File: config.mk
export PLATFORM = ihp-sg13g2
export DESIGN_NAME = alu_req_unit
export DESIGN_NICKNAME = d
export VERILOG_FILES = /design/src/rtl/alu_req_unit.sv
export SDC_FILE = /design/constraint.sdc
export NUM_CORES = 1
export LEC_CHECK = 0
export ABC_AREA = 1
export ABC_CLOCK_PERIOD_IN_PS = 2500
export BUFFER_PORTS_ARGS = -buffer_cell sg13g2_buf_2
export CORE_ASPECT_RATIO = 0.7
export CORE_MARGIN = 24
export CORE_UTILIZATION = 50
export CTS_BUF_LIST = sg13g2_buf_4
export DETAILED_ROUTE_END_ITERATION = 12
export PLACE_DENSITY = 0.73
export SETUP_SLACK_MARGIN = 0.1
export SLEW_MARGIN = 5
export SYNTH_ARGS = -nofsm -noshare
export SYNTH_HDL_FRONTEND = slang
export SYNTH_SLANG_ARGS = --single-unit
File: constraint.sdc
create_clock -name clk -period 2.5 [get_ports clk]
set_clock_uncertainty 0.1 [all_clocks]
set_input_delay 0.375 -clock clk [delete_from_list [all_inputs] [get_ports clk]]
set_output_delay 0.375 -clock clk [all_outputs]
set_load 0.01 [all_outputs]
File: src/rtl/alu_req_unit.sv
// Handshaked 4-bit ALU responder: accepts one request per cycle, computes
// result/carry/zero and returns them in order through a 2-entry FIFO.
module alu_req_unit #(
    parameter int WIDTH = 4,
    parameter int CNT_W = 8
) (
    input  logic             clk,
    input  logic             rst,
    input  logic             in_valid,
    output logic             in_ready,
    input  logic [WIDTH-1:0] in_a,
    input  logic [WIDTH-1:0] in_b,
    input  logic [2:0]       in_sel,
    output logic             out_valid,
    input  logic             out_ready,
    output logic [WIDTH-1:0] out_result,
    output logic             out_carry,
    output logic             out_zero,
    output logic [CNT_W-1:0] op_count
);

    localparam logic [2:0] SEL_ADD = 3'b000;
    localparam logic [2:0] SEL_SUB = 3'b001;
    localparam logic [2:0] SEL_AND = 3'b010;
    localparam logic [2:0] SEL_OR  = 3'b011;
    localparam logic [2:0] SEL_XOR = 3'b100;
    localparam logic [2:0] SEL_NOT = 3'b101;
    localparam logic [2:0] SEL_SHL = 3'b110;
    localparam logic [2:0] SEL_SHR = 3'b111;

    // Returns {carry, result}; bit WIDTH is the carry-out / borrow / shifted-out bit.
    function automatic logic [WIDTH:0] alu_op(
        input logic [WIDTH-1:0] a,
        input logic [WIDTH-1:0] b,
        input logic [2:0]       sel
    );
        logic [WIDTH:0] r;
        case (sel)
            SEL_ADD: r = {1'b0, a} + {1'b0, b};
            SEL_SUB: r = {1'b0, a} - {1'b0, b};
            SEL_AND: r = {1'b0, a & b};
            SEL_OR:  r = {1'b0, a | b};
            SEL_XOR: r = {1'b0, a ^ b};
            SEL_NOT: r = {1'b0, ~a};
            SEL_SHL: r = {a, 1'b0};
            SEL_SHR: r = {a[0], 1'b0, a[WIDTH-1:1]};
            default: r = {(WIDTH+1){1'b0}};
        endcase
        return r;
    endfunction

    logic [WIDTH-1:0] res_mem_r   [2];
    logic             carry_mem_r [2];
    logic             zero_mem_r  [2];
    logic             wr_ptr_r;
    logic             rd_ptr_r;
    logic [1:0]       count_r;
    logic [CNT_W-1:0] op_count_r;

    logic [WIDTH:0]   alu_s;
    logic             zero_s;
    logic             push_s;
    logic             pop_s;

    // Combinational ALU on the request fields.
    always_comb begin
        alu_s  = alu_op(in_a, in_b, in_sel);
        zero_s = (alu_s[WIDTH-1:0] == {WIDTH{1'b0}});
    end

    // in_ready depends only on registered count and rst, never on out_ready.
    assign in_ready   = (count_r != 2'd2) && !rst;
    assign out_valid  = (count_r != 2'd0) && !rst;
    assign push_s     = in_valid && in_ready;
    assign pop_s      = out_valid && out_ready;

    assign out_result = res_mem_r[rd_ptr_r];
    assign out_carry  = carry_mem_r[rd_ptr_r];
    assign out_zero   = zero_mem_r[rd_ptr_r];
    assign op_count   = op_count_r;

    // FIFO storage, pointers, occupancy and completed-transfer counter.
    always_ff @(posedge clk) begin
        if (rst) begin
            res_mem_r[0]   <= {WIDTH{1'b0}};
            res_mem_r[1]   <= {WIDTH{1'b0}};
            carry_mem_r[0] <= 1'b0;
            carry_mem_r[1] <= 1'b0;
            zero_mem_r[0]  <= 1'b0;
            zero_mem_r[1]  <= 1'b0;
            wr_ptr_r       <= 1'b0;
            rd_ptr_r       <= 1'b0;
            count_r        <= 2'd0;
            op_count_r     <= {CNT_W{1'b0}};
        end else begin
            if (push_s) begin
                res_mem_r[wr_ptr_r]   <= alu_s[WIDTH-1:0];
                carry_mem_r[wr_ptr_r] <= alu_s[WIDTH];
                zero_mem_r[wr_ptr_r]  <= zero_s;
                wr_ptr_r              <= ~wr_ptr_r;
            end else begin
                wr_ptr_r <= wr_ptr_r;
            end

            if (pop_s) begin
                rd_ptr_r   <= ~rd_ptr_r;
                op_count_r <= op_count_r + {{(CNT_W-1){1'b0}}, 1'b1};
            end else begin
                rd_ptr_r   <= rd_ptr_r;
                op_count_r <= op_count_r;
            end

            case ({push_s, pop_s})
                2'b10:   count_r <= count_r + 2'd1;
                2'b01:   count_r <= count_r - 2'd1;
                default: count_r <= count_r;
            endcase
        end
    end

endmodule

Word-level counts from Yosys, hierarchy flattened

Memory sizes are Yosys's and may differ from the RTL's. A register that Yosys moved wholly into a read port is not among the register bits.
Cells that the tools add are included.

Reductions and logical operators: 12
Bitwise operators: 6
Add/sub/neg operators: 5
Muxes and demuxes: 22
Equality and inequality tests: 10

Operators with widths:

| operator                                       | number |
|---|---|
| one-hot mux 5 bit (8 select lines)             | 1 |
| 2-to-1 mux 1 bit                               | 19 |
| == test 3 bit (second input constant)          | 4 |
| adder 8 x 1 -> 8 bit (second input constant)   | 1 |
| == test 3 x 2 -> 1 bit (second input constant) | 2 |
| adder 4 x 4 -> 5 bit                           | 1 |
| subtractor 4 x 4 -> 5 bit                      | 1 |
| bitwise AND 4 bit                              | 1 |
| logical AND 1 bit                              | 4 |
| logical NOT 4 bit                              | 1 |
| 2-to-1 mux 4 bit                               | 1 |
| NOT 4 bit                                      | 1 |
| OR 4 bit                                       | 1 |
| one-hot mux 2 bit (2 select lines)             | 1 |
| nonzero test 2 bit                             | 2 |
| OR reduction 4 bit                             | 1 |
| bitwise XOR 4 bit                              | 1 |
| == test 3 x 1 -> 1 bit (second input constant) | 1 |
| logical NOT 3 bit                              | 1 |
| adder 2 x 1 -> 2 bit (second input constant)   | 1 |
| == test 2 x 1 -> 1 bit (second input constant) | 1 |
| == test 2 bit (second input constant)          | 1 |
| inequality test 2 bit (second input constant)  | 1 |
| NOT 1 bit                                      | 2 |
| other kinds (3)                                | 4 |

Output and inout bits: 16
Register bits after elaboration: 12
Bits of input ports: 15
Word-level logic and storage cells: 62
Memories: 3
Bits in writable memories: 12

Memories:

| name        | depth | width | read ports | clocked after Yosys merged registers in | wr ports | RTL line | text |
|---|---|---|---|---|---|---|---|
| res_mem_r   | 2     | 4     | 1          | 1                                       | 2        | 52       | `logic [WIDTH-1:0] res_mem_r [2];` |
| carry_mem_r | 2     | 1     | 1          | 1                                       | 2        | 53       | `logic carry_mem_r [2];` |
| zero_mem_r  | 2     | 1     | 1          | 1                                       | 2        | 54       | `logic zero_mem_r [2];` |

Depth between registers and ports, before layout

Gate-level depths: netlist of the first run.

Word-level depth: 8
Mapped depth: 18
Depth with buffers taken out: 18

Least setup slack after synthesis of the first run

OpenSTA, ideal clock, no wires.

Path type: input port to flip-flop
Start: input port rst
End: register op_count_r[7], in the netlist op_count[7]
Slack: 1.027 ns
Required time: 2.278 ns
Arrival time: 1.251 ns
Cell stages on the path: 17
Cell sequence: a21oi_2 nand2_2 nor2b_2 nand2_2 inv_2 nand2_2 inv_2 nand2_2 inv_2 nand2_2 inv_2 nand2_2 inv_2 nand2_2 inv_4 o21ai_1 a21oi_2

Longest elaborated chain between the ends: 3

RTL lines:

| what                 | RTL line | text |
|---|---|---|
| start, declared      | 8        | `input logic rst,` |
| logical NOT 1 bit    | 73       | `assign out_valid = (count_r != 2'd0) && !rst;` |
| logical AND 1 bit    | 73       |  |
| logical AND 1 bit    | 75       | `assign pop_s = out_valid && out_ready;` |
| end signal, assigned | 94       | `op_count_r <= {CNT_W{1'b0}};` |
| end signal, assigned | 107      | `op_count_r <= op_count_r + {{(CNT_W-1){1'b0}}, 1'b1};` |
| end signal, assigned | 110      | `op_count_r <= op_count_r;` |
| end, declared        | 58       | `logic [CNT_W-1:0] op_count_r;` |

Several ways; a longest one is shown, not always the timed one.
A chain may end at the register's enable or synchronous reset.

==> results of run 1 <==
-- power groups by stage --
stage	combinational (mW)	sequential (mW)	clock [mW]
global placement	0.119	0.577	0
CTS	0.121	0.570	0.172
floorplan	0.0813	0.576	0
finish	0.122	0.570	0.165
global route	0.138	0.571	0.182
detailed placement	0.120	0.578	0
-- worst max-delay path, stage by stage --
cell and delay, ns:
buf_2 0.09, nor2_2 0.13, nand2_2 0.11, o21ai_1 0.10, xnor2_1 0.13, nand2_2 0.08
nand2_1 0.06, nand2_1 0.05, nand2_1 0.04, o21ai_1 0.10, nor3_2 0.11, nand3_1 0.09
nand2_1 0.05
-- registers in the layout, summed over array words and instances, names as in the netlist, named ones only --
name	cells
op_count	8
res_mem_r	8
carry_mem_r	2
count_r	2
zero_mem_r	2
rd_ptr_r	1
wr_ptr_r	1
-- Yosys cell counts --
cell      number
inv_2          6
inv_1         31
nor3_2         1
buf_1          2
nand4_1        1
dfrbpq_1      25
inv_4          2
nor4_1         2
mux2_1         3
nand2_1       40
a21oi_2        3
and3_1         1
nand2_2       12
a21oi_1        9
xnor2_1        4
tiehi          1
nor2_2         1
nor3_1        13
xor2_1         1
nor2_1        16
a22oi_1        5
nand3_1       15
nor2b_2        1
nand2b_1       5
o21ai_1       25
-- cell families after synthesis --
family / count (synthesis)
AO/OA/AOI/OAI: 42
XOR/XNOR: 5
buffers and inverters: 41
flip-flops: 25
multiplexers: 3
other: 1
AND/OR/NAND/NOR: 108
-- cell type report --
cell class	count	area [µm²]
clock buffer	5	72.6
clock inverter	3	16.3
fill	327	2040
inverter	39	234
multi-input combinational	158	1460
sequential	25	1220
tie	25	181
timing repair buffer	32	287
-- final timing paths --
kind,start,endpoint,slack [ns],cells past startpoint
worst max-delay path,in_sel[1],zero_mem_r[0],0.96,13
worst min-delay path,carry_mem_r[0],carry_mem_r[0],0.20,2
worst max register to register,count_r[0],op_count[7],1.01,18
worst min register to register,carry_mem_r[0],carry_mem_r[0],0.20,2
-- metal layers --
metal	part of all wire	global-route usage	vias up
Metal1	-	-	846
Metal2	0.48	0.106	663
Metal3	0.51	0.0939	19
Metal4	0.011	0	0
Metal5	0	0	-
-- cells in the final DEF (no fill, tap or decap) --
cell	count
inv_2	6
xnor2_1	4
a21oi_1	9
buf_4	5
xor2_1	1
nor4_1	2
nand3_1	15
nor2_1	16
buf_2	30
nor2_2	1
dfrbpq_1	25
tiehi	25
inv_4	2
nand2b_1	5
and3_1	1
buf_1	2
nand2_1	40
a22oi_1	5
a21oi_2	3
nor3_2	1
nor3_1	13
inv_1	34
nand4_1	1
mux2_1	3
o21ai_1	25
nand2_2	12
nor2b_2	1
-- metrics by stage --
step	instances	hold WS, ns
final	287	0.204
after global routing	287	0.226
after CTS	287	0.205
after detailed placement	279	0.190
after global placement	279	0.183
after floorplan	249	0.171
==> flow_summary.yaml, run 1 <==
synth:
  synthMuxAreaShare: 0.0185
  synth_top_area_share: 0.417
  synth_compound_area_frac: 0.138
  yosys.area_share.simple: 0.314
  synth-seq-area-share: 0.417
  synth_cell_types: 25
  synthTopCellsByArea: "dfrbpq_1 (42%), nand2_1 (9.9%), o21ai_1 (7.7%)"
  synth-xor-area-share: 0.0247
  synth_comb_area_leader: "simple AND/OR/NAND/NOR gates"
  ys_ff_latch: 25
  post-synth-top-area-cell: "dfrbpq_1"
  synth_cells: 225
  syn_area_um2: 2940
  ys_warn_count: 1
  avgSynthCellArea_um2: 13.0
detailed_routing:
  dr_wl_metal4_um: 59
  dr.pass1.iters: 4
  wl_metal2_um: 2660
  wl_um: 5520
  wl_metal3_um: 2800
  vias_per_cell: 5.32
  drc: 0
  vias: 1528
  ant_nets: 0
  initialDrtViolationCount: 43
  wl_per_cell_um: 19.2
final_layout:
  nets: 301
  final_area_um2: 3470
  syn_to_final_growth_pct: 18.2
  antenna_cells: 0
  final_core_util: 0.629
  drive_gt1_frac: 0.213
pwr:
  total_power_mw: 0.857
  p_seq_frac: 0.665
  switchingPower_mw: 0.171
  p_int_mw: 0.686
  switching_share: 0.199
  power.share.combinational: 0.142
  peakVddDrop_v: 0.00409
  p_leak_nw: 137
  power_frac_clock: 0.193
  cellPowerDensity_nw_per_um2: 247
global_routing:
  grt_pass1_wl_um: 8910
  grt_max_degree: 9
  grt_usage: 0.0498
  grt_pass1_vias: 1615
  antenna_found_initial: 0
  gr-total-overflow: 0
timing:
  tightest_slew_ns: 0.329
  fin_crit_ns: 1.54
  hold_viol_final: 0
  fmax_mhz: 650
  setup_viol: 0
  setup_ws_ns: 0.961
  final.period_utilization: 0.616
  rsz0062_at_grt: "false"
  slew_violations: 0
  drv_fanout: 0
  slew_headroom: 0.869
  fin_tns_setup_ns: 0
die:
  die_w_um: 140
  n_tap_cell: 0
  ios: 31
  rows: 16
  initial_core_util: 0.532
  die_h_um: 112
  core_area_um2: 5520
  dieArea_um2: 15600
clocking:
  cts_tree: "built"
  cts-htree-levels: 2
  cts_setup_buffers: 0
  path_clk_slew_ns: 0.05
  clock-sinks: 25
  cts_root_buf: "buf_4"
  hold_buffers: 0
  cts_buffer_depth: 2
  post_cts_resized: 0
  insertion_delay_ns: 0.19
  numCtsBuffers: 5
place:
  placed_area_um2: 3380
  io_buffers: 30
  pre_cts_slack_ns: 0.784
  place_hpwl_um: 4650
  gp_congestion: 0.491
run:
  drv_cap: 0
setup_path:
  crit_type: "in -> reg"
  critPathRequiredTime_ns: 2.48
  endpoint_kind: "flop"
  critPathArrivalTime_ns: 1.52
  path_max_fanout: 6
  worstSetupStartpointType: "primary input"
outcome:
  status: "complete, no violations"
min_path:
  hp-class: "reg -> reg"
(Power assumes the default switching activity.)
==> inputs of run 2 (changes only) <==
Settings changed: ABC_CLOCK_PERIOD_IN_PS 2500 to 1300, PLACE_DENSITY 0.73 to 0.76.
Clock period 2.5 ns to 1.3 ns, I/O delays scaled along.
==> run 2 against run 1 <==
  * The run now ends with setup timing unresolved
  * Critical path depth did not move
  * Via count up 28%
  * Total power up 110%
  * Global-route usage grew 1.1 points
  * Register-to-register slack lost 1.0 ns
  * Design area is 25% higher
  * Non-clock buffer count rose by 73
  * Routed wire length is 40% higher
  * Sequential cell count unchanged
  * Clock power rose by 99%
  * Largest power group unchanged
==> flow_summary.yaml, run 2 (same netlist as run 1, synthesis figures left out) <==
setup_path:
  crit_path_max_incr_delay_ns: 0.16
  critPathRequiredTime_ns: 1.27
  crit_type: "in -> reg"
  crit_chain: "buf_16 -> nor2_2 -> nand2_2 -> buf_1 -> nand2_1 -> xnor2_1 -> xnor2_1 -> nand3_1 -> nand3_1 -> nand2_2 -> inv_2 -> nand3_1 -> nand2_1"
  crit_buf_inv: 3
  worstSetupStartpointType: "primary input"
  path_max_fanout: 4
  critPathTopFamily: "simple AND/OR/NAND/NOR gates"
  endpoint_kind: "flop"
  cp_common_cell: "nand3_1"
  critPathArrivalTime_ns: 1.35
  slowest_stage: "nand3_1"
die:
  dieArea_um2: 15600
  initial_core_util: 0.532
  die_h_um: 112
  rows: 16
  core_area_um2: 5520
  die_w_um: 140
  n_tap_cell: 0
  ios: 31
global_routing:
  grt_pass1_vias: 1833
  grt_usage: 0.0613
  gr-total-overflow: 0
  grt_pass1_wl_um: 11000
  antenna_found_initial: 0
  grt_max_degree: 9
outcome:
  violations: "setup timing"
  status: "complete, but fails checks"
place:
  io_buffers: 30
  pre_cts_slack_ns: -0.152
  place_hpwl_um: 5150
  gp_congestion: 0.481
clocking:
  cts_tree: "built"
  insertion_delay_ns: 0.19
  cts_buffer_depth: 2
  clock-sinks: 25
  path_clk_slew_ns: 0.05
  numCtsBuffers: 5
  hold_buffers: 0
  cts_root_buf: "buf_4"
  cts-htree-levels: 2
timing:
  slew_violations: 0
  slew_headroom: 0.886
  fin_crit_ns: 1.38
  tightest_slew_ns: 0.286
  setup_ws_ns: -0.0752
  drv_fanout: 0
  setup_viol: 6
  rsz0062_at_grt: "true"
  hold_viol_final: 0
  fmax_mhz: 727
  final.period_utilization: 1.06
detailed_routing:
  initialDrtViolationCount: 198
  vias: 1963
  ant_nets: 0
  dr.pass1.iters: 4
  vias_per_cell: 5.45
  drc: 0
  wl_per_cell_um: 21.4
  wl_um: 7710
final_layout:
  syn_to_final_growth_pct: 47.2
  drive_gt1_frac: 0.297
  final_common_cell: "buf_1"
  nets: 374
  antenna_cells: 0
  final_cell_mix: "buf_1 (59), buf_2 (39), inv_1 (30)"
min_path:
  hp-class: "in -> reg"
pwr:
  peakVddDrop_v: 0.00542
  total_power_mw: 1.78
  p_leak_nw: 104
  cellPowerDensity_nw_per_um2: 411
run:
  drv_cap: 0
## run 2: changes by cell type in the layout (fill, tap and decap cells not counted), moves of 5 or more
cell     change
nor3_2       +6
nand2_2     +12
nor3_1       -6
nor2_1       -5
buf_1       +57
buf_2        +9
nand2_1     -12
nor2_2       +5
## run 2: path summary, 6_finish.rpt
path | startpoint | end | slack [ns] | cells after the start
max | in_sel[2] | zero_mem_r[1] | -0.08 | 13
min | in_valid | wr_ptr_r | 0.13 | 3
max reg2reg | count_r[0] | op_count[7] | 0 | 18
min reg2reg | op_count[7] | op_count[7] | 0.19 | 1
## run 2: stage by stage
stage	hold slack, ns	utilization	cells	setup TNS [ns]	instance area (µm²)
floorplan	0.171	-	249	-0.0420	3120
global route	0.152	0.784	360	-1.34	4320
global placement	0.179	0.674	324	-0.773	3720
CTS	0.119	0.740	353	-0.000242	4080
finish	0.133	0.784	360	-0.290	4320
detailed placement	0.185	0.674	324	-1.12	3720
## run 2: report_power, final
group	internal, mW	switching (mW)	total, mW
Clock	0.149	0.178	0.328
Combinational	0.155	0.198	0.353
Sequential	1.08	0.0114	1.10
Total	1.39	0.388	1.78
## run 2: final cells by class
cell class                 count  area [µm²]
inverter                      39         245
fill                         235        1190
sequential                    25        1230
timing repair buffer         105        1010
clock inverter                 3        16.3
clock buffer                   5        72.6
multi-input combinational    158        1570
tie                           25         181
## run 2: timing repair
action | 4_1_cts | 5_1_grt
resized for setup | 15 | 36
endpoints found under the setup margin | 11 | 23
setup buffers | 21 | 7
pin swaps | 15 | 15
## run 2: layer usage
layer   routed length (µm)  up-vias  global-route usage
Metal5                   0        -                   0
Metal4                 442        0                   0
Metal3                3270       96              0.0995
Metal1                   -      995                   -
Metal2                4000      872               0.152
## run 2: tightest hold or removal path: cells and delay by family
kind                   cells  cell delay [ns]
AOI/OAI and AO/OA          1             0.07
and+or+nand+nor            1             0.06
buffers and inverters      1             0.06
==> inputs of run 3 (changes only) <==
Settings changed: CELL_PAD_IN_SITES_DETAIL_PLACEMENT set to 1, CELL_PAD_IN_SITES_GLOBAL_PLACEMENT set to 1, CORE_UTILIZATION 50 to 40, PLACE_DENSITY 0.76 to 0.79, SETUP_SLACK_MARGIN 0.1 to not set.
==> run 3 against run 2 <==
  * The flow still finishes with violations (setup timing)
  * Global-route usage is 0.47 points lower
  * Sequential cell count did not move
  * Sequential share of layout area rose by 0.87 points
  * First-iteration DRC count is 75% lower
  * Clock power shrank 2%
  * Clock-buffer cell count unchanged
  * Cell count unchanged
  * Total power fell by 1.6%
  * Combinational power fell by 6.5%
  * Largest cell class unchanged
==> flow_summary.yaml, run 3 (same netlist as run 1, synthesis figures left out) <==
outcome:
  status: "complete, but fails checks"
  violations: "setup timing"
final_layout:
  final_cell_mix: "buf_1 (63), buf_2 (38), inv_1 (31)"
  final_common_cell: "buf_1"
  drive_gt1_frac: 0.261
  syn_to_final_growth_pct: 42.8
  antenna_cells: 0
  nets: 374
pwr:
  peakVddDrop_v: 0.00325
  p_leak_nw: 149
  switching_share: 0.214
  switchingPower_mw: 0.373
  p_seq_frac: 0.627
  power_frac_clock: 0.185
  power.share.combinational: 0.188
  p_int_mw: 1.38
  cellPowerDensity_nw_per_um2: 417
detailed_routing:
  vias_per_cell: 5.10
  vias: 1836
  drc: 0
  dr.pass1.iters: 4
  wl_metal3_um: 3650
  wl_per_cell_um: 21.8
  initialDrtViolationCount: 50
  wl_um: 7850
  wl_metal2_um: 4150
  ant_nets: 0
  dr_wl_metal4_um: 49
setup_path:
  cp_common_cell: "nand2_2"
  r2r_slack_ns: -0.07
  endpoint_kind: "flop"
  startpoint: "count_r[1]"
  r2r-end: "op_count[7]"
  crit_buf_inv: 7
  slowest_stage: "dfrbpq_2"
  crit_path_max_incr_delay_ns: 0.20
  r2r_cells: 18
  rr_startpoint: "count_r[1]"
  crit_type: "reg -> reg"
  critPathRequiredTime_ns: 1.27
  path_max_fanout: 3
  worstSetupStartpointType: "flop"
  crit_chain: "inv_2 -> a21oi_2 -> nand2_2 -> nor2b_2 -> nand2_2 -> inv_2 -> nand2_2 -> inv_2 -> nand2_2 -> inv_2 -> nand2_2 -> inv_2 -> nand2_2 -> inv_2 -> nand2_2 -> inv_4 -> o21ai_1 -> a21oi_2"
  critPathTopFamily: "simple AND/OR/NAND/NOR gates"
  crit_cells: 18
  critPathArrivalTime_ns: 1.34
  endpoint: "op_count[7]"
die:
  n_tap_cell: 0
  ios: 31
  core_area_um2: 6960
  dieArea_um2: 18000
  die_h_um: 120
  rows: 18
  die_w_um: 150
  initial_core_util: 0.422
clocking:
  cts_root_buf: "buf_4"
  clock-sinks: 25
  numCtsBuffers: 5
  path_clk_slew_ns: 0.05
  cts_tree: "built"
  cts_buffer_depth: 2
  cts-htree-levels: 2
  insertion_delay_ns: 0.19
timing:
  fmax_mhz: 730
  rsz0062_at_grt: "true"
  holdWs_ns: 0.191
  slew_violations: 0
  drv_fanout: 0
  fin_crit_ns: 1.37
  hold_viol_final: 0
  setup_ws_ns: -0.0703
  final.period_utilization: 1.05
  tightest_slew_ns: 0.222
  setup_viol: 11
  slew_headroom: 0.912
global_routing:
  gr-total-overflow: 0
  antenna_found_initial: 0
  grt_pass1_vias: 1990
  grt_max_degree: 9
  grt_usage: 0.0566
  grt_pass1_wl_um: 11600
min_path:
  hp-class: "in -> reg"
  min_from: "rst"
place:
  gp_congestion: 0.481
  pre_cts_slack_ns: -0.192
  io_buffers: 30
  place_hpwl_um: 5870
run:
  drv_cap: 0
## run 3: routing by layer
metal   track usage  share of wire  vias to the layer above
Metal1            -              -                      991
Metal2        0.127           0.53                      831
Metal3        0.101           0.46                       14
Metal4            0         0.0062                        0
Metal5            0              0                        -
## run 3: final cells by class
type / instances / area [µm²]
inverter: 39 / 240
sequential: 25 / 1230
fill: 547 / 2760
multi-input combinational: 158 / 1520
tie: 25 / 181
timing repair buffer: 105 / 931
clock buffer: 5 / 72.6
clock inverter: 3 / 16.3
## run 3: power by group through the flow
stage / Sequential [mW] / Clock (mW) / Combinational (mW)
floorplan: 1.11 / 0 / 0.157
global placement: 1.11 / 0 / 0.267
detailed placement: 1.11 / 0 / 0.275
CTS: 1.09 / 0.330 / 0.285
global route: 1.10 / 0.357 / 0.369
finish: 1.10 / 0.323 / 0.330
## run 3: what timing repair did
action / 4_1_cts / 5_1_grt
pin swaps: 5 / 24
setup endpoints to repair: 3 / 20
gates cloned: 0 / 0
setup buffers: 16 / 22
hold buffers: 0 / 0
gates resized for setup: 2 / 30
## run 3: metrics by stage
step	total power, mW	area (µm²)	std cells	TNS [ns]	util
after floorplan	1.27	3120	249	-0.0420	-
after global placement	1.38	3750	327	-1.31	0.539
after detailed placement	1.38	3750	327	-1.60	0.539
after CTS	1.71	3960	351	-0.0923	0.569
after global routing	1.82	4190	360	-1.91	0.603
final	1.75	4190	360	-0.429	0.603
## run 3: tightest hold or removal path, cell delays in order
cell and delay, ns:
buf_2 0.06, buf_1 0.13, a21oi_1 0.06
## run 3: worst min path at each step
| stage | to | slack, ns | cells after the start |
|---|---|---|---|
| floorplan | carry_mem_r[1] | 0.17 | 2 |
| global placement | op_count[7] | 0.18 | 1 |
| CTS | count_r[1] | 0.19 | 3 |
| global route | count_r[1] | 0.21 | 3 |
| detailed placement | carry_mem_r[0] | 0.19 | 2 |
| finish | count_r[1] | 0.19 | 3 |
